### src/rtl/fp_pkg.sv
`default_nettype none
// ============================================================================
//  Module      : fp_pkg
//  Description : Shared types and constants for the FP adder front end
//                (exponent compare / significand align).
//  Revision    : 1.0 - initial release
// ============================================================================
package fp_pkg;

  // Default field widths for IEEE-754 single precision
  localparam int FP_EXP_W = 8;
  localparam int FP_MAN_W = 23;

  // Guard and round bits appended below the significand LSB
  localparam int GRD_BITS = 2;

  // Unpacked operand at the default field widths
  typedef struct packed {
    logic                sign;
    logic [FP_EXP_W-1:0] exp;
    logic [FP_MAN_W-1:0] man;
  } fp_unpacked_t;

  // Shift at which every significand bit (hidden + frac + guard/round) has left
  function automatic int SAT_SHIFT(input int man_w);
    return man_w + 1 + GRD_BITS;
  endfunction

endpackage
`default_nettype wire

### src/rtl/fp_rshift_sticky.sv
`default_nettype none
// ============================================================================
//  Module      : fp_rshift_sticky
//  Description : Combinational logical right shifter with a sticky OR of the
//                bits shifted out. The sticky tree is only built when
//                FP_ALIGN_STICKY_EN is defined; otherwise sticky is 0.
//  Revision    : 1.0 - initial release
// ============================================================================
module fp_rshift_sticky #(
  parameter int WIDTH   = 26,
  parameter int SHAMT_W = 5
) (
  input  logic [WIDTH-1:0]   i_sig,
  input  logic [SHAMT_W-1:0] i_shamt,
  output logic [WIDTH-1:0]   o_sig,
  output logic               o_sticky
);

  // Shift amounts >= WIDTH naturally yield zero
  assign o_sig = i_sig >> i_shamt;

`ifdef FP_ALIGN_STICKY_EN
  // Mask of the i_shamt lowest bits: exactly the bits that fall off the end
  logic [WIDTH-1:0] w_mask;
  assign w_mask   = ~({WIDTH{1'b1}} << i_shamt);
  assign o_sticky = |(i_sig & w_mask);
`else
  assign o_sticky = 1'b0;
`endif

endmodule
`default_nettype wire

### src/rtl/fp_exp_align_pipe.sv
`default_nettype none
// ============================================================================
//  Module      : fp_exp_align_pipe
//  Description : Two-stage exponent compare / significand align front end of
//                the FP adder. S1 compares exponents, swaps so the larger
//                exponent is "big" and clamps the shift; S2 right-aligns the
//                small significand with guard/round bits and sticky.
//                Valid/ready on both sides, throughput one pair per cycle.
//                Build option: FP_ALIGN_STICKY_EN enables sticky generation.
//  Revision    : 1.0 - initial release
// ============================================================================
module fp_exp_align_pipe
  import fp_pkg::*;
#(
  parameter int EXP_W   = 8,
  parameter int MAN_W   = 23,
  parameter int SHAMT_W = 5
) (
  input  logic               clk,
  input  logic               rst_n,
  input  logic               in_valid,
  output logic               in_ready,
  input  logic               a_sign,
  input  logic [EXP_W-1:0]   a_exp,
  input  logic [MAN_W-1:0]   a_man,
  input  logic               b_sign,
  input  logic [EXP_W-1:0]   b_exp,
  input  logic [MAN_W-1:0]   b_man,
  output logic               out_valid,
  input  logic               out_ready,
  output logic               lt,
  output logic [EXP_W-1:0]   exp_max,
  output logic               big_sign,
  output logic [MAN_W:0]     big_sig,
  output logic               small_sign,
  output logic [MAN_W+2:0]   small_sig,
  output logic               sticky,
  output logic [SHAMT_W-1:0] shamt,
  output logic               shift_sat
);

  localparam int c_sat_shift = SAT_SHIFT(MAN_W);
  localparam int c_aln_w     = MAN_W + 1 + GRD_BITS;

  // ---------------- S1 combinational compare / swap ----------------
  logic [EXP_W:0]   w_diff;
  logic [EXP_W:0]   w_mag;
  logic             w_lt;
  logic             w_sat;
  logic [SHAMT_W-1:0] w_shamt;
  logic [MAN_W:0]   w_a_sig;
  logic [MAN_W:0]   w_b_sig;

  assign w_diff  = {1'b0, a_exp} - {1'b0, b_exp};
  assign w_lt    = w_diff[EXP_W];
  assign w_mag   = w_lt ? -w_diff : w_diff;
  assign w_sat   = (w_mag >= (EXP_W+1)'(c_sat_shift));
  assign w_shamt = w_sat ? SHAMT_W'(c_sat_shift) : SHAMT_W'(w_mag);

  // Hidden bit is 0 only for a zero exponent (denormal or zero)
  assign w_a_sig = {|a_exp, a_man};
  assign w_b_sig = {|b_exp, b_man};

  // ---------------- handshake ----------------
  logic r1_valid;
  logic r2_valid;
  logic w_s2_can_load;
  logic w_s1_load;
  logic w_s2_load;

  assign w_s2_can_load = ~r2_valid | out_ready;
  assign in_ready      = ~r1_valid | w_s2_can_load;
  assign w_s1_load     = in_valid & in_ready;
  assign w_s2_load     = r1_valid & w_s2_can_load;

  // ---------------- S1 registers ----------------
  logic               r1_lt;
  logic               r1_sat;
  logic [SHAMT_W-1:0] r1_shamt;
  logic [EXP_W-1:0]   r1_exp_max;
  logic               r1_big_sign;
  logic [MAN_W:0]     r1_big_sig;
  logic               r1_small_sign;
  logic [MAN_W:0]     r1_small_sig;

  // S1: capture the swapped operand pair and clamped shift on accept
  always_ff @(posedge clk or negedge rst_n) begin
    if (!rst_n) begin
      r1_valid      <= 1'b0;
      r1_lt         <= 1'b0;
      r1_sat        <= 1'b0;
      r1_shamt      <= '0;
      r1_exp_max    <= '0;
      r1_big_sign   <= 1'b0;
      r1_big_sig    <= '0;
      r1_small_sign <= 1'b0;
      r1_small_sig  <= '0;
    end else begin
      if (in_ready) begin
        r1_valid <= in_valid;
      end
      if (w_s1_load) begin
        r1_lt         <= w_lt;
        r1_sat        <= w_sat;
        r1_shamt      <= w_shamt;
        r1_exp_max    <= w_lt ? b_exp   : a_exp;
        r1_big_sign   <= w_lt ? b_sign  : a_sign;
        r1_big_sig    <= w_lt ? w_b_sig : w_a_sig;
        r1_small_sign <= w_lt ? a_sign  : b_sign;
        r1_small_sig  <= w_lt ? w_a_sig : w_b_sig;
      end
    end
  end

  // ---------------- S2 align ----------------
  logic [c_aln_w-1:0] w_aln_sig;
  logic               w_sticky;

  fp_rshift_sticky #(
    .WIDTH   (c_aln_w),
    .SHAMT_W (SHAMT_W)
  ) u_rshift (
    .i_sig    ({r1_small_sig, {GRD_BITS{1'b0}}}),
    .i_shamt  (r1_shamt),
    .o_sig    (w_aln_sig),
    .o_sticky (w_sticky)
  );

  // S2: register the aligned result; hold while downstream stalls
  always_ff @(posedge clk or negedge rst_n) begin
    if (!rst_n) begin
      r2_valid   <= 1'b0;
      lt         <= 1'b0;
      exp_max    <= '0;
      big_sign   <= 1'b0;
      big_sig    <= '0;
      small_sign <= 1'b0;
      small_sig  <= '0;
      sticky     <= 1'b0;
      shamt      <= '0;
      shift_sat  <= 1'b0;
    end else begin
      if (w_s2_can_load) begin
        r2_valid <= r1_valid;
      end
      if (w_s2_load) begin
        lt         <= r1_lt;
        exp_max    <= r1_exp_max;
        big_sign   <= r1_big_sign;
        big_sig    <= r1_big_sig;
        small_sign <= r1_small_sign;
        small_sig  <= w_aln_sig;
        sticky     <= w_sticky;
        shamt      <= r1_shamt;
        shift_sat  <= r1_sat;
      end
    end
  end

  assign out_valid = r2_valid;

endmodule
`default_nettype wire

### config.mk
export PLATFORM = asap7
export DESIGN_NAME = fp_exp_align_pipe
export DESIGN_NICKNAME = d
export VERILOG_FILES = /design/src/rtl/fp_pkg.sv /design/src/rtl/fp_rshift_sticky.sv /design/src/rtl/fp_exp_align_pipe.sv
export SDC_FILE = /design/constraint.sdc
export NUM_CORES = 1
export LEC_CHECK = 0
export BUFFER_PORTS_ARGS = -buffer_cell BUFx4_ASAP7_75t_R
export CORE_MARGIN = 2.5
export CORE_UTILIZATION = 63
export CORNER = TC
export CTS_CLUSTER_SIZE = 24
export DETAILED_ROUTE_END_ITERATION = 8
export HOLD_SLACK_MARGIN = 15.0
export PLACE_DENSITY = 0.89
export REMOVE_ABC_BUFFERS = 1
export SLEW_MARGIN = 20
export SYNTH_ARGS = -nofsm -noshare
export SYNTH_HDL_FRONTEND = slang
export SYNTH_SLANG_ARGS = --single-unit
### constraint.sdc
# times in ps, capacitances in fF
create_clock -name clk -period 820 [get_ports clk]
set_clock_uncertainty 15 [all_clocks]
set_input_delay 164 -clock clk [delete_from_list [all_inputs] [get_ports clk]]
set_output_delay 164 -clock clk [all_outputs]
set_load 3 [all_outputs]
==> implementation parameters, run 1 <==
Parameter                              Value

Setup path
  Buffering stage count on the worst path with inverters included    1
  Largest driver fanout on the critical path    31
  Delay of the slowest cell on the worst path    139 ps
  Capturing element type of the critical path    register
  Cell at the slowest stage of the critical path    DFFASRHQNx1
  Cell chain of the critical path    INVx1, OA211x2, AO21x1, AO22x1, OR2x2, OA211x2, AO21x1
  Worst Setup Start Kind    register
  Cell type group with the largest total delay on the critical path    compound AO/OA/AOI/OAI gates
  Worst EP arrival    ~600 ps
  Classification of the worst setup path    register to register
  Required time reported for the critical path endpoint    slightly below 900 ps

STA
  Final Cycle Share    0.648
  Max_slew headroom    0.156
  Finish-stage setup viols    0
  Final setup TNS    0 ps
  RSZ-0062 raised after global routing    false
  Number of max-slew violations in the final report    0
  Highest achievable clock rate    around 1900 MHz
  Slew at the pin closest to its max-slew limit    around 270 ps
  Final worst path period need    between 500 and 600 ps
  Worst hold margin    42.9 ps
  Number of hold violations in the final report    0

Clock network
  Post-CTS setup-driven buffer insertion count    0
  Cells resized by post-CTS repair    0
  Clock-pin transition on the worst setup and hold timing paths    about 16 ps
  CTS Root Cell    BUFx4
  H-tree lvl count    4
  Hold bufs inserted after CTS    0
  Number of clock buffers inserted by TritonCTS    17
  Clock sink count    around 130
  CTS tree    built
  Buffers from clock root to sink, at most    2
  Later-pin clock latency in the skew report    ~84 ps

Global route
  Total routing usage reported by global routing    0.0855
  Grt total ovfl    0
  Number of global-route vias before repair    8147
  First-pass GRT wire length    between 4000 and 5000 um
  Pin count of the biggest net entering global routing    slightly above 90

Logic synthesis
  Share of the synthesized netlist area taken by xor and xnor gates    0.0305
  Count of synthesis-stage warnings from yosys    1
  Number of cells produced by synthesis    between 900 and 1000
  Dominant combinational cell family by area after synthesis    compound AO/OA/AOI/OAI gates
  Total standard cell area after synthesis    approximately 120 um^2
  Number of synthesized register bits    about 130
  Asr flop ratio synth    1.00
  Simple-Gate Fraction of Synth Area    0.180
  Number of distinct library cells after synthesis    40
  Seq/Total Area, Yosys    0.418
  Synthesized area per cell    around 0.13 um^2
  Complex-gate fraction of the synthesized area    0.278
  Most frequently used flop master after synthesis    DFFASRHQNx1
  Adder and majority cell fraction of the synthesized area    0.00384

Floorplanning
  Area of the placeable core    about 190 um^2
  Starting density of the core    0.651
  FP Rows    50
  Total I/O pin count    roughly 140
  Horiz. Die Dim    about 19 um
  Total Die Area    approximately 360 um^2
  Height of the die    roughly 19 um

Place
  Routability cong.    ~0.55
  Number of buffer cells added on primary ports    136
  HPWL after detailed placement    roughly 1800 um

Power
  Sw Pwr    0.241 mW
  Worst IR Drop VDD    between 1500 and 2000 uV
  Leak pwr    approximately 110 nW
  Total power per unit cell area    between 4000 and 5000 nW/um^2
  Sequential fraction of design power    0.345
  Portion of total power attributed to the clock network    0.266
  Gate power share    0.389
  Internal cell power    between 0.4 and 0.5 mW
  Proportion of total power due to net switching    0.351

Route
  Overall via count from detail_route    ~9000
  Routed len/inst    approximately 2.0 um
  Vias per std cell    roughly 7.2
  Number of design-rule violations left by the first detailed-router iteration    about 250
  Number of detailed-routing iterations run before antenna repair    4
  DRC violation count after routing    0
  Detailed-route wire length    ~2500 um
  Residual antenna-violating net count after detailed routing    0

Cells and area
  Number of fill cells in the layout    between 900 and 1000
  Footprint of the multi-input gates    approximately 60 um^2
  Commonest non-fill, non-tap cell in the layout    BUFx4
  Sequential cell area    ~51 um^2
  Most used cells in the layout excluding fill and tap cells    BUFx4, DFFASRHQNx1, TIEHIx1
  Share of cells above drive strength 1    0.388
  Ant. Diodes    0
  Layout overhead on the synthesized area    19.0%
  Total number of nets in the final design    around 1200

Outcome
  Result of the run    finished, final reports clean

Run
  Number of max-capacitance violations reported    0

Worst hold path
  Path type of the worst min-delay path    register to register
-- worst reg2reg max path, stage delays in order (launching register included) --
cell	delay, ps
DFFASRHQNx1	139
INVx1	120
OA211x2	96
AO21x1	31
AO22x1	37
OR2x2	26
OA211x2	36
AO21x1	24
-- kinds of logic after synthesis --
kind of cell,count (synthesis)
AOI/OAI and AO/OA,296
xor gates and xnor gates,23
adders and majority gates,3
buffers and inverters,200
DFF,134
other,2
and+or+nand+nor,247
-- state kept, by name (all words and copies together) (netlist names), 5 cells and up --
register,count
small_sig,26
big_sig,24
r1_big_sig,24
r1_small_sig,24
exp_max,8
r1_exp_max,8
r1_shamt,5
shamt,5
-- synth_stat cells (6+ instances only) --
cell type / number / share of area
DFFASRHQNx1: 134 / 0.42
INVx1: 133 / 0.048
NAND2x1: 104 / 0.075
OA21x2: 86 / 0.072
OA211x2: 69 / 0.066
BUFx2: 62 / 0.037
AND2x2: 59 / 0.042
AO21x1: 44 / 0.032
AOI21x1: 43 / 0.041
OR3x1: 42 / 0.030
XNOR2x2: 16 / 0.021
OR2x2: 14 / 0.010
AO32x1: 13 / 0.012
AND3x1: 10 / 0.0072
AO22x1: 10 / 0.011
AO221x1: 6 / 0.0072
AO222x2: 6 / 0.0086
NOR2x1: 6 / 0.0043
OR4x1: 6 / 0.0050
XOR2x2: 6 / 0.0079
-- per-layer routing --
layer,wire length (um),vias up,share of wire,global-route usage
M7,0,-,0,0
M6,0,0,0,0
M5,128,0,0.051,0.0347
M4,363,90,0.14,0.0401
M3,1170,673,0.46,0.155
M2,873,4845,0.34,0.192
M1,-,3364,-,-
-- worst paths after layout --
| check | start | to | slack, ps | cells after the start |
|---|---|---|---|---|
| worst max-delay path | r1_shamt[0] | small_sig[12] | 289 | 7 |
| worst min-delay path | shamt[4] | shamt[4] | 43 | 1 |
| worst max register to register | r1_shamt[0] | small_sig[12] | 289 | 7 |
| worst min register to register | shamt[4] | shamt[4] | 43 | 1 |
| max in group asynchronous | rst_n | small_sig[19] | 550 | 2 |
| min in group asynchronous | rst_n | big_sign | 88 | 1 |
-- power groups by stage --
stage	logic, mW	clock network, mW	registers (mW)
floorplan	0.200	0	0.238
global placement	0.263	0	0.240
detailed placement	0.266	0	0.240
CTS	0.267	0.183	0.237
global route	0.280	0.190	0.239
finish	0.266	0.182	0.237
-- area by class of cell --
cell class,count,area share
Inverter,134,0.0406
Tap cell,100,0.0202
Clock inverter,13,0.00857
Clock buffer,19,0.0243
Sequential cell,134,0.351
Multi-Input combinational cell,569,0.414
Timing Repair Buffer,141,0.100
Tie cell,135,0.0408
-- per-stage QoR --
stage	area, um^2	utilization	cells	total power [mW]	setup slack (ps)
6_report	145	0.775	1245	0.685	289
5_1_grt	145	0.775	1245	0.709	267
4_1_cts	145	0.775	1245	0.687	286
3_5_place_dp	140	0.749	1213	0.506	201
3_3_place_gp	140	0.749	1213	0.503	209
2_1_floorplan	122	-	972	0.438	120
No activity file was read; power rests on OpenSTA's default activity.
==> run 2: changes to the inputs <==
--- a/config.mk
+++ b/config.mk
@@ -7,12 +7,12 @@
 export LEC_CHECK = 0
 export BUFFER_PORTS_ARGS = -buffer_cell BUFx4_ASAP7_75t_R
 export CORE_MARGIN = 2.5
-export CORE_UTILIZATION = 63
+export CORE_UTILIZATION = 53
 export CORNER = TC
 export CTS_CLUSTER_SIZE = 24
 export DETAILED_ROUTE_END_ITERATION = 8
 export HOLD_SLACK_MARGIN = 15.0
-export PLACE_DENSITY = 0.89
+export PLACE_DENSITY = 0.8
 export REMOVE_ABC_BUFFERS = 1
 export SLEW_MARGIN = 20
 export SYNTH_ARGS = -nofsm -noshare
==> constraint.sdc (replaced) <==
# times in ps, capacitances in fF
create_clock -name clk -period 460 [get_ports clk]
set_clock_uncertainty 15 [all_clocks]
set_input_delay 92 -clock clk [delete_from_list [all_inputs] [get_ports clk]]
set_output_delay 92 -clock clk [all_outputs]
set_load 3 [all_outputs]
==> run 2 against run 1 <==
Register-to-register slack got worse by 200 ps. Sequential power rose by 73%. Wire length rose by 3.7%. Core utilization fell by 11 points. Flip-flop and latch count did not move. Largest cell class unchanged.
==> implementation parameters, run 2 (same netlist as run 1, synthesis figures left out) <==
Parameter                              Value

Cells and area
  Sequential cell area    50.8 um^2 (unchanged)
  Ant. Diodes    0 (unchanged)
  Commonest non-fill, non-tap cell in the layout    BUFx4
  Register with the most flip-flops    small_sig
  Final standard cell utilization of the core    0.661 (-0.114)
  Most used cells in the layout excluding fill and tap cells    BUFx4, DFFASRHQNx1, TIEHIx1
  Share of cells above drive strength 1    0.401 (+0.0131)
  Layout overhead on the synthesized area    21.7%
  Number of flip-flops under the largest register name    26 (unchanged)
  Cell area after layout    148 um^2 (+2.3%)
  Number of fill cells in the layout    1235 (+32%)
  Footprint of the multi-input gates    59.9 um^2 (unchanged)
  Total number of nets in the final design    1227 (+2.2%)

Floorplanning
  Starting density of the core    0.543 (-0.108)
  Horiz. Die Dim    20.1 um (+6.6%)
  FP Rows    55 (+10%)
  Height of the die    20.1 um (+6.6%)
  Total I/O pin count    138 (unchanged)
  Area of the placeable core    224 um^2 (+20%)
  Total Die Area    406 um^2 (+14%)

Setup path
  Capturing element type of the critical path    register
  Largest driver fanout on the critical path    4 (-87%)
  R2R depth    5 (-2)
  Worst Setup Start Kind    primary input
  Required time reported for the critical path endpoint    505 ps (-376 ps)
  Worst EP arrival    423 ps (-169 ps)
  Classification of the worst setup path    primary input to register

Global route
  Number of global-route vias before repair    8230 (+1.0%)
  Grt total ovfl    0 (unchanged)
  Pin count of the biggest net entering global routing    61 (-33%)
  Total routing usage reported by global routing    0.0779 (-0.00761)
  First-pass GRT wire length    4170 um (+1.7%)

STA
  Slew at the pin closest to its max-slew limit    145 ps (-125 ps)
  Number of max-slew violations in the final report    0 (unchanged)
  RSZ-0062 raised after global routing    false
  Final Cycle Share    0.821
  Final worst path period need    378 ps
  Number of hold violations in the final report    0 (unchanged)
  Finish-stage setup viols    0 (unchanged)
  Max_slew headroom    0.546 (+0.389)
  Highest achievable clock rate    between 2000 and 3000 MHz

Outcome
  Result of the run    finished, final reports clean

Route
  M3 wirelength from detailed routing    1200 um (+2.2%)
  Number of design-rule violations left by the first detailed-router iteration    249 (-2.0%)
  Vias per std cell    7.05 (-2.1%)
  DRC violation count after routing    0 (unchanged)
  Routed len/inst    2.05 um (+0.91%)
  Detailed-route wire length    2630 um (+3.7%)
  Number of detailed-routing iterations run before antenna repair    4 (unchanged)
  Overall via count from detail_route    9026 (+0.60%)
  Residual antenna-violating net count after detailed routing    0 (unchanged)
  M2 wire length    930 um (+6.5%)
  DR WL M4    351 um (-3.3%)

Place
  Routability cong.    0.544 (-0.49%)
  HPWL after detailed placement    1970 um (+7.6%)
  Total cell area at the placement stage    143 um^2 (+2.0%)
  Number of buffer cells added on primary ports    136 (unchanged)

Clock network
  Later-pin clock latency in the skew report    88 ps (+4 ps)
  Buffers from clock root to sink, at most    2 (unchanged)
  Number of clock buffers inserted by TritonCTS    17 (unchanged)
  H-tree lvl count    4 (unchanged)
  Cells resized by post-CTS repair    0 (unchanged)
  Clock sink count    134 (unchanged)
  Clock-pin transition on the worst setup and hold timing paths    15 ps (about the same)
  CTS Root Cell    BUFx4
  CTS tree    built

Power
  Worst IR Drop VDD    3120 uV (+100%)
  Leak pwr    111 nW (+3.8%)
  Total power per unit cell area    8390 nW/um^2 (+77%)
  Final Total Pwr    1.24 mW (+81%)

Worst hold path
  Hold path cells    3 (+2)
  Path type of the worst min-delay path    primary input to register

Run
  Number of max-capacitance violations reported    0 (unchanged)
==> run 2: cell count changes in the layout (fill, tap and decap cells not counted), sizes merged <==
cell,delta
BUF,+26
INV,-2
CKINVDC,+1
==> run 2: what timing repair did <==
item	4_1_cts	5_1_grt
hold endpoints to repair	4	1
setup buffers	0	0
hold buffers	2	1
endpoints found under the setup margin	0	0
==> run 2: layer usage <==
| metal | GRT usage | vias up | part of all wire |
|---|---|---|---|
| M1 | - | 3415 | - |
| M4 | 0.0337 | 93 | 0.13 |
| M7 | 0 | - | 0 |
| M3 | 0.142 | 590 | 0.45 |
| M5 | 0.0326 | 0 | 0.058 |
| M6 | 0 | 0 | 0 |
| M2 | 0.176 | 4928 | 0.35 |
==> run 2: worst paths after layout <==
| check | start | end | slack (ps) |
|---|---|---|---|
| worst min register to register | shamt[4] | shamt[4] | 44 |
| worst max-delay path | b_exp[0] | r1_shamt[2] | 82 |
| min in group asynchronous | rst_n | exp_max[7] | 27 |
| worst min-delay path | out_ready | out_valid | 23 |
| worst max register to register | r1_valid | r1_exp_max[1] | 89 |
| max in group asynchronous | rst_n | small_sig[3] | 284 |
==> run 2: where the power goes <==
group	internal (mW)	switching (mW)	leakage [nW]	total (mW)
clock	0.178	0.155	6.85	0.333
sequential	0.375	0.0364	24.1	0.411
combinational	0.253	0.243	80.3	0.496
total	0.806	0.434	111	1.24
==> run 2: area by class of cell <==
type                       instances  share of cell area
tie                              135              0.0399
tap                              110              0.0217
clock buffer                      19              0.0247
clock inverter                    12             0.00937
timing repair buffer             167               0.116
inverter                         134              0.0397
sequential                       134               0.344
multi-input combinational        569               0.405
==> run 2: metrics by stage <==
stage / hold slack (ps) / setup TNS, ps / cells / setup slack (ps)
2_1_floorplan: 41.8 / -8519 / 972 / -168
3_3_place_gp: 43.7 / 0 / 1246 / 1.00
3_5_place_dp: 44.7 / -1.36 / 1246 / -1.36
4_1_cts: 17.0 / 0 / 1279 / 83.9
5_1_grt: 19.6 / 0 / 1280 / 77.1
6_report: 23.3 / 0 / 1280 / 82.2
==> run 2: worst max-delay path: stages <==
cell and delay [ps]:
BUFx4 20, INVx1 10, OR2x2 25, FAx1 26, INVx1 16, MAJx2 30, MAJx2 33, BUFx3 22
XNOR2x2 29, AND3x1 16, OR5x1 54, NAND2x2 19, AO32x2 30
==> run 3: changes to the inputs <==
==> constraint.sdc (replaced) <==
# times in ps, capacitances in fF
create_clock -name clk -period 320 [get_ports clk]
set_clock_uncertainty 15 [all_clocks]
set_input_delay 64 -clock clk [delete_from_list [all_inputs] [get_ports clk]]
set_output_delay 64 -clock clk [all_outputs]
set_load 3 [all_outputs]
==> run 3 against run 2 <==
The run now ends with negative setup slack unresolved. Non-clock buffer count is 143 higher. Cell count is 11% higher. Register-to-register slack worse by 100 ps. First-iteration DRC count is 6.0% lower. Largest power group unchanged. Sequential share of layout area is 2.8 points lower. Combinational power is 59% higher. Sequential power is 44% higher. Highest routed layer unchanged. Clock-buffer cell count is 1 lower. Core utilization is 5.8 points higher.
==> implementation parameters, run 3 (same netlist as run 1, synthesis figures left out) <==
Parameter                              Value

Clock network
  Later-pin clock latency in the skew report    83 ps (-5 ps)
  CTS tree    built
  Number of clock buffers inserted by TritonCTS    17 (unchanged)
  CTS Root Cell    BUFx4
  Buffers from clock root to sink, at most    2 (unchanged)
  Clock sink count    134 (unchanged)
  H-tree lvl count    4 (unchanged)
  Clock-pin transition on the worst setup and hold timing paths    16 ps (about the same)

Route
  Vias per std cell    6.86 (-2.7%)
  DRC violation count after routing    0 (unchanged)
  Number of design-rule violations left by the first detailed-router iteration    234 (-6.0%)
  Residual antenna-violating net count after detailed routing    0 (unchanged)
  Overall via count from detail_route    9764 (+8.2%)
  Number of detailed-routing iterations run before antenna repair    4 (unchanged)
  Routed len/inst    2.00 um (-2.6%)
  Detailed-route wire length    2850 um (+8.3%)

Global route
  Global Route M2 Usage    0.188 (+0.0120)
  Top Usage Layer GRT    M2
  Pin count of the biggest net entering global routing    47 (-23%)
  Grt total ovfl    0 (unchanged)
  First-pass GRT wire length    4530 um (+8.8%)
  M4 GRT Util    0.0307 (-0.00304)
  M3 Track Usage GR    0.165 (+0.0226)
  Number of global-route vias before repair    8882 (+7.9%)
  Total routing usage reported by global routing    0.0841 (+0.00617)

STA
  Worst hold margin    20.6 ps (-2.68 ps)
  Number of max-slew violations in the final report    0 (unchanged)
  Highest achievable clock rate    about 3000 MHz
  Finish-stage setup viols    23 (+23)
  Final worst path period need    ~330 ps
  RSZ-0062 raised after global routing    true
  Max_slew headroom    0.558 (+0.0123)
  Final Cycle Share    1.05
  Number of hold violations in the final report    0 (unchanged)
  Slew at the pin closest to its max-slew limit    141 ps (-3.94 ps)
  Final setup TNS    -176 ps (-176 ps)
  Worst Setup Slack, final    -14.5 ps (-96.7 ps)

Setup path
  Capturing element type of the critical path    register
  Required time reported for the critical path endpoint    384 ps (-120 ps)
  Largest driver fanout on the critical path    5 (+1)
  Classification of the worst setup path    register to register
  R2R depth    9 (+4)
  Worst Setup Start Kind    register
  Worst EP arrival    399 ps (-24 ps)

Floorplanning
  Starting density of the core    0.543 (unchanged)
  Area of the placeable core    224 um^2 (unchanged)
  FP Rows    55 (unchanged)
  Height of the die    20.1 um (unchanged)
  Total Die Area    406 um^2 (unchanged)
  Total I/O pin count    138 (unchanged)
  Horiz. Die Dim    20.1 um (unchanged)

Place
  Minimum setup slack after placement    -114 ps (-112 ps)
  Total cell area at the placement stage    150 um^2 (+5.2%)
  Placed Cells    1322 (+6.1%)
  Routability cong.    0.540 (-0.83%)
  HPWL after detailed placement    2170 um (+10%)
  Number of buffer cells added on primary ports    136 (unchanged)

Cells and area
  Cell area after layout    161 um^2 (+8.8%)
  Layout overhead on the synthesized area    32.5%
  Total number of nets in the final design    1370 (+12%)
  Ant. Diodes    0 (unchanged)
  Sequential cell area    50.8 um^2 (unchanged)
  Most used cells in the layout excluding fill and tap cells    BUFx4, DFFASRHQNx1, TIEHIx1
  Post-Layout Cell Count    1423 (+11%)
  Final standard cell utilization of the core    0.719 (+0.0583)
  Commonest non-fill, non-tap cell in the layout    BUFx4
  Number of flip-flops under the largest register name    26 (unchanged)
  Number of fill cells in the layout    1163 (-5.8%)
  Share of cells above drive strength 1    0.470 (+0.0691)
  Footprint of the multi-input gates    59.9 um^2 (about the same)
  Register with the most flip-flops    small_sig

Power
  Total power per unit cell area    11500 nW/um^2 (+38%)
  Final Total Pwr    1.86 mW (+50%)
  Worst IR Drop VDD    4470 uV (+43%)
  Leak pwr    129 nW (+16%)

Worst hold path
  Hold path cells    4 (+1)
  Path type of the worst min-delay path    primary input to register

Run
  Number of max-capacitance violations reported    0 (unchanged)

Outcome
  Result of the run    complete, but fails checks
  Violations in the final reports    negative setup slack
run 3: final cells by class:
type                            count  area share
Timing Repair Buffer              310       0.187
Tie cell                          135      0.0367
Inverter                          134      0.0371
Multi-Input combinational cell    569       0.372
Sequential cell                   134       0.316
Tap cell                          110      0.0199
Clock inverter                     13     0.00879
Clock buffer                       18      0.0222
run 3: timing repair:
action | in CTS | in global routing
setup buffers | 6 | 4
pin swaps | 12 | 6
hold endpoints to repair | 63 | 2
resized for setup | 12 | 7
setup endpoints to repair | 59 | 39
cloned | 2 | 1
hold buffers | 55 | 2
run 3: metal layers:
layer | routed length [um] | share of wire | vias to the layer above
M6 | 0 | 0 | 0
M2 | 1010 | 0.36 | 5367
M7 | 0 | 0 | -
M1 | - | - | 3701
M4 | 318 | 0.11 | 95
M5 | 127 | 0.045 | 0
M3 | 1390 | 0.49 | 601
run 3: power by group:
| part | leakage, nW | switching (mW) | internal, mW | total (mW) |
|---|---|---|---|---|
| combinational | 98.5 | 0.371 | 0.420 | 0.791 |
| clock | 6.78 | 0.220 | 0.252 | 0.473 |
| sequential | 24.1 | 0.0532 | 0.539 | 0.592 |
run 3: critical path, stage by stage, from the launching register on:
cell         delay (ps)
DFFASRHQNx1          75
BUFx6f               30
NAND2x2               8
OA211x2              35
AO21x1               27
OR2x2                26
OA211x2              35
AO21x1               27
AND3x1               19
AO221x1              30
run 3: worst paths after layout:
| kind | from | end | slack [ps] |
|---|---|---|---|
| hold / removal | out_ready | r1_valid | 21 |
| min in group asynchronous | rst_n | r1_small_sig[17] | 24 |
| setup / recovery | r1_shamt[1] | small_sig[0] | -14 |
| setup reg to reg | r1_shamt[1] | small_sig[0] | -14 |
| max in group asynchronous | rst_n | small_sig[11] | 199 |
| hold reg to reg | r1_exp_max[1] | r1_exp_max[1] | 44 |
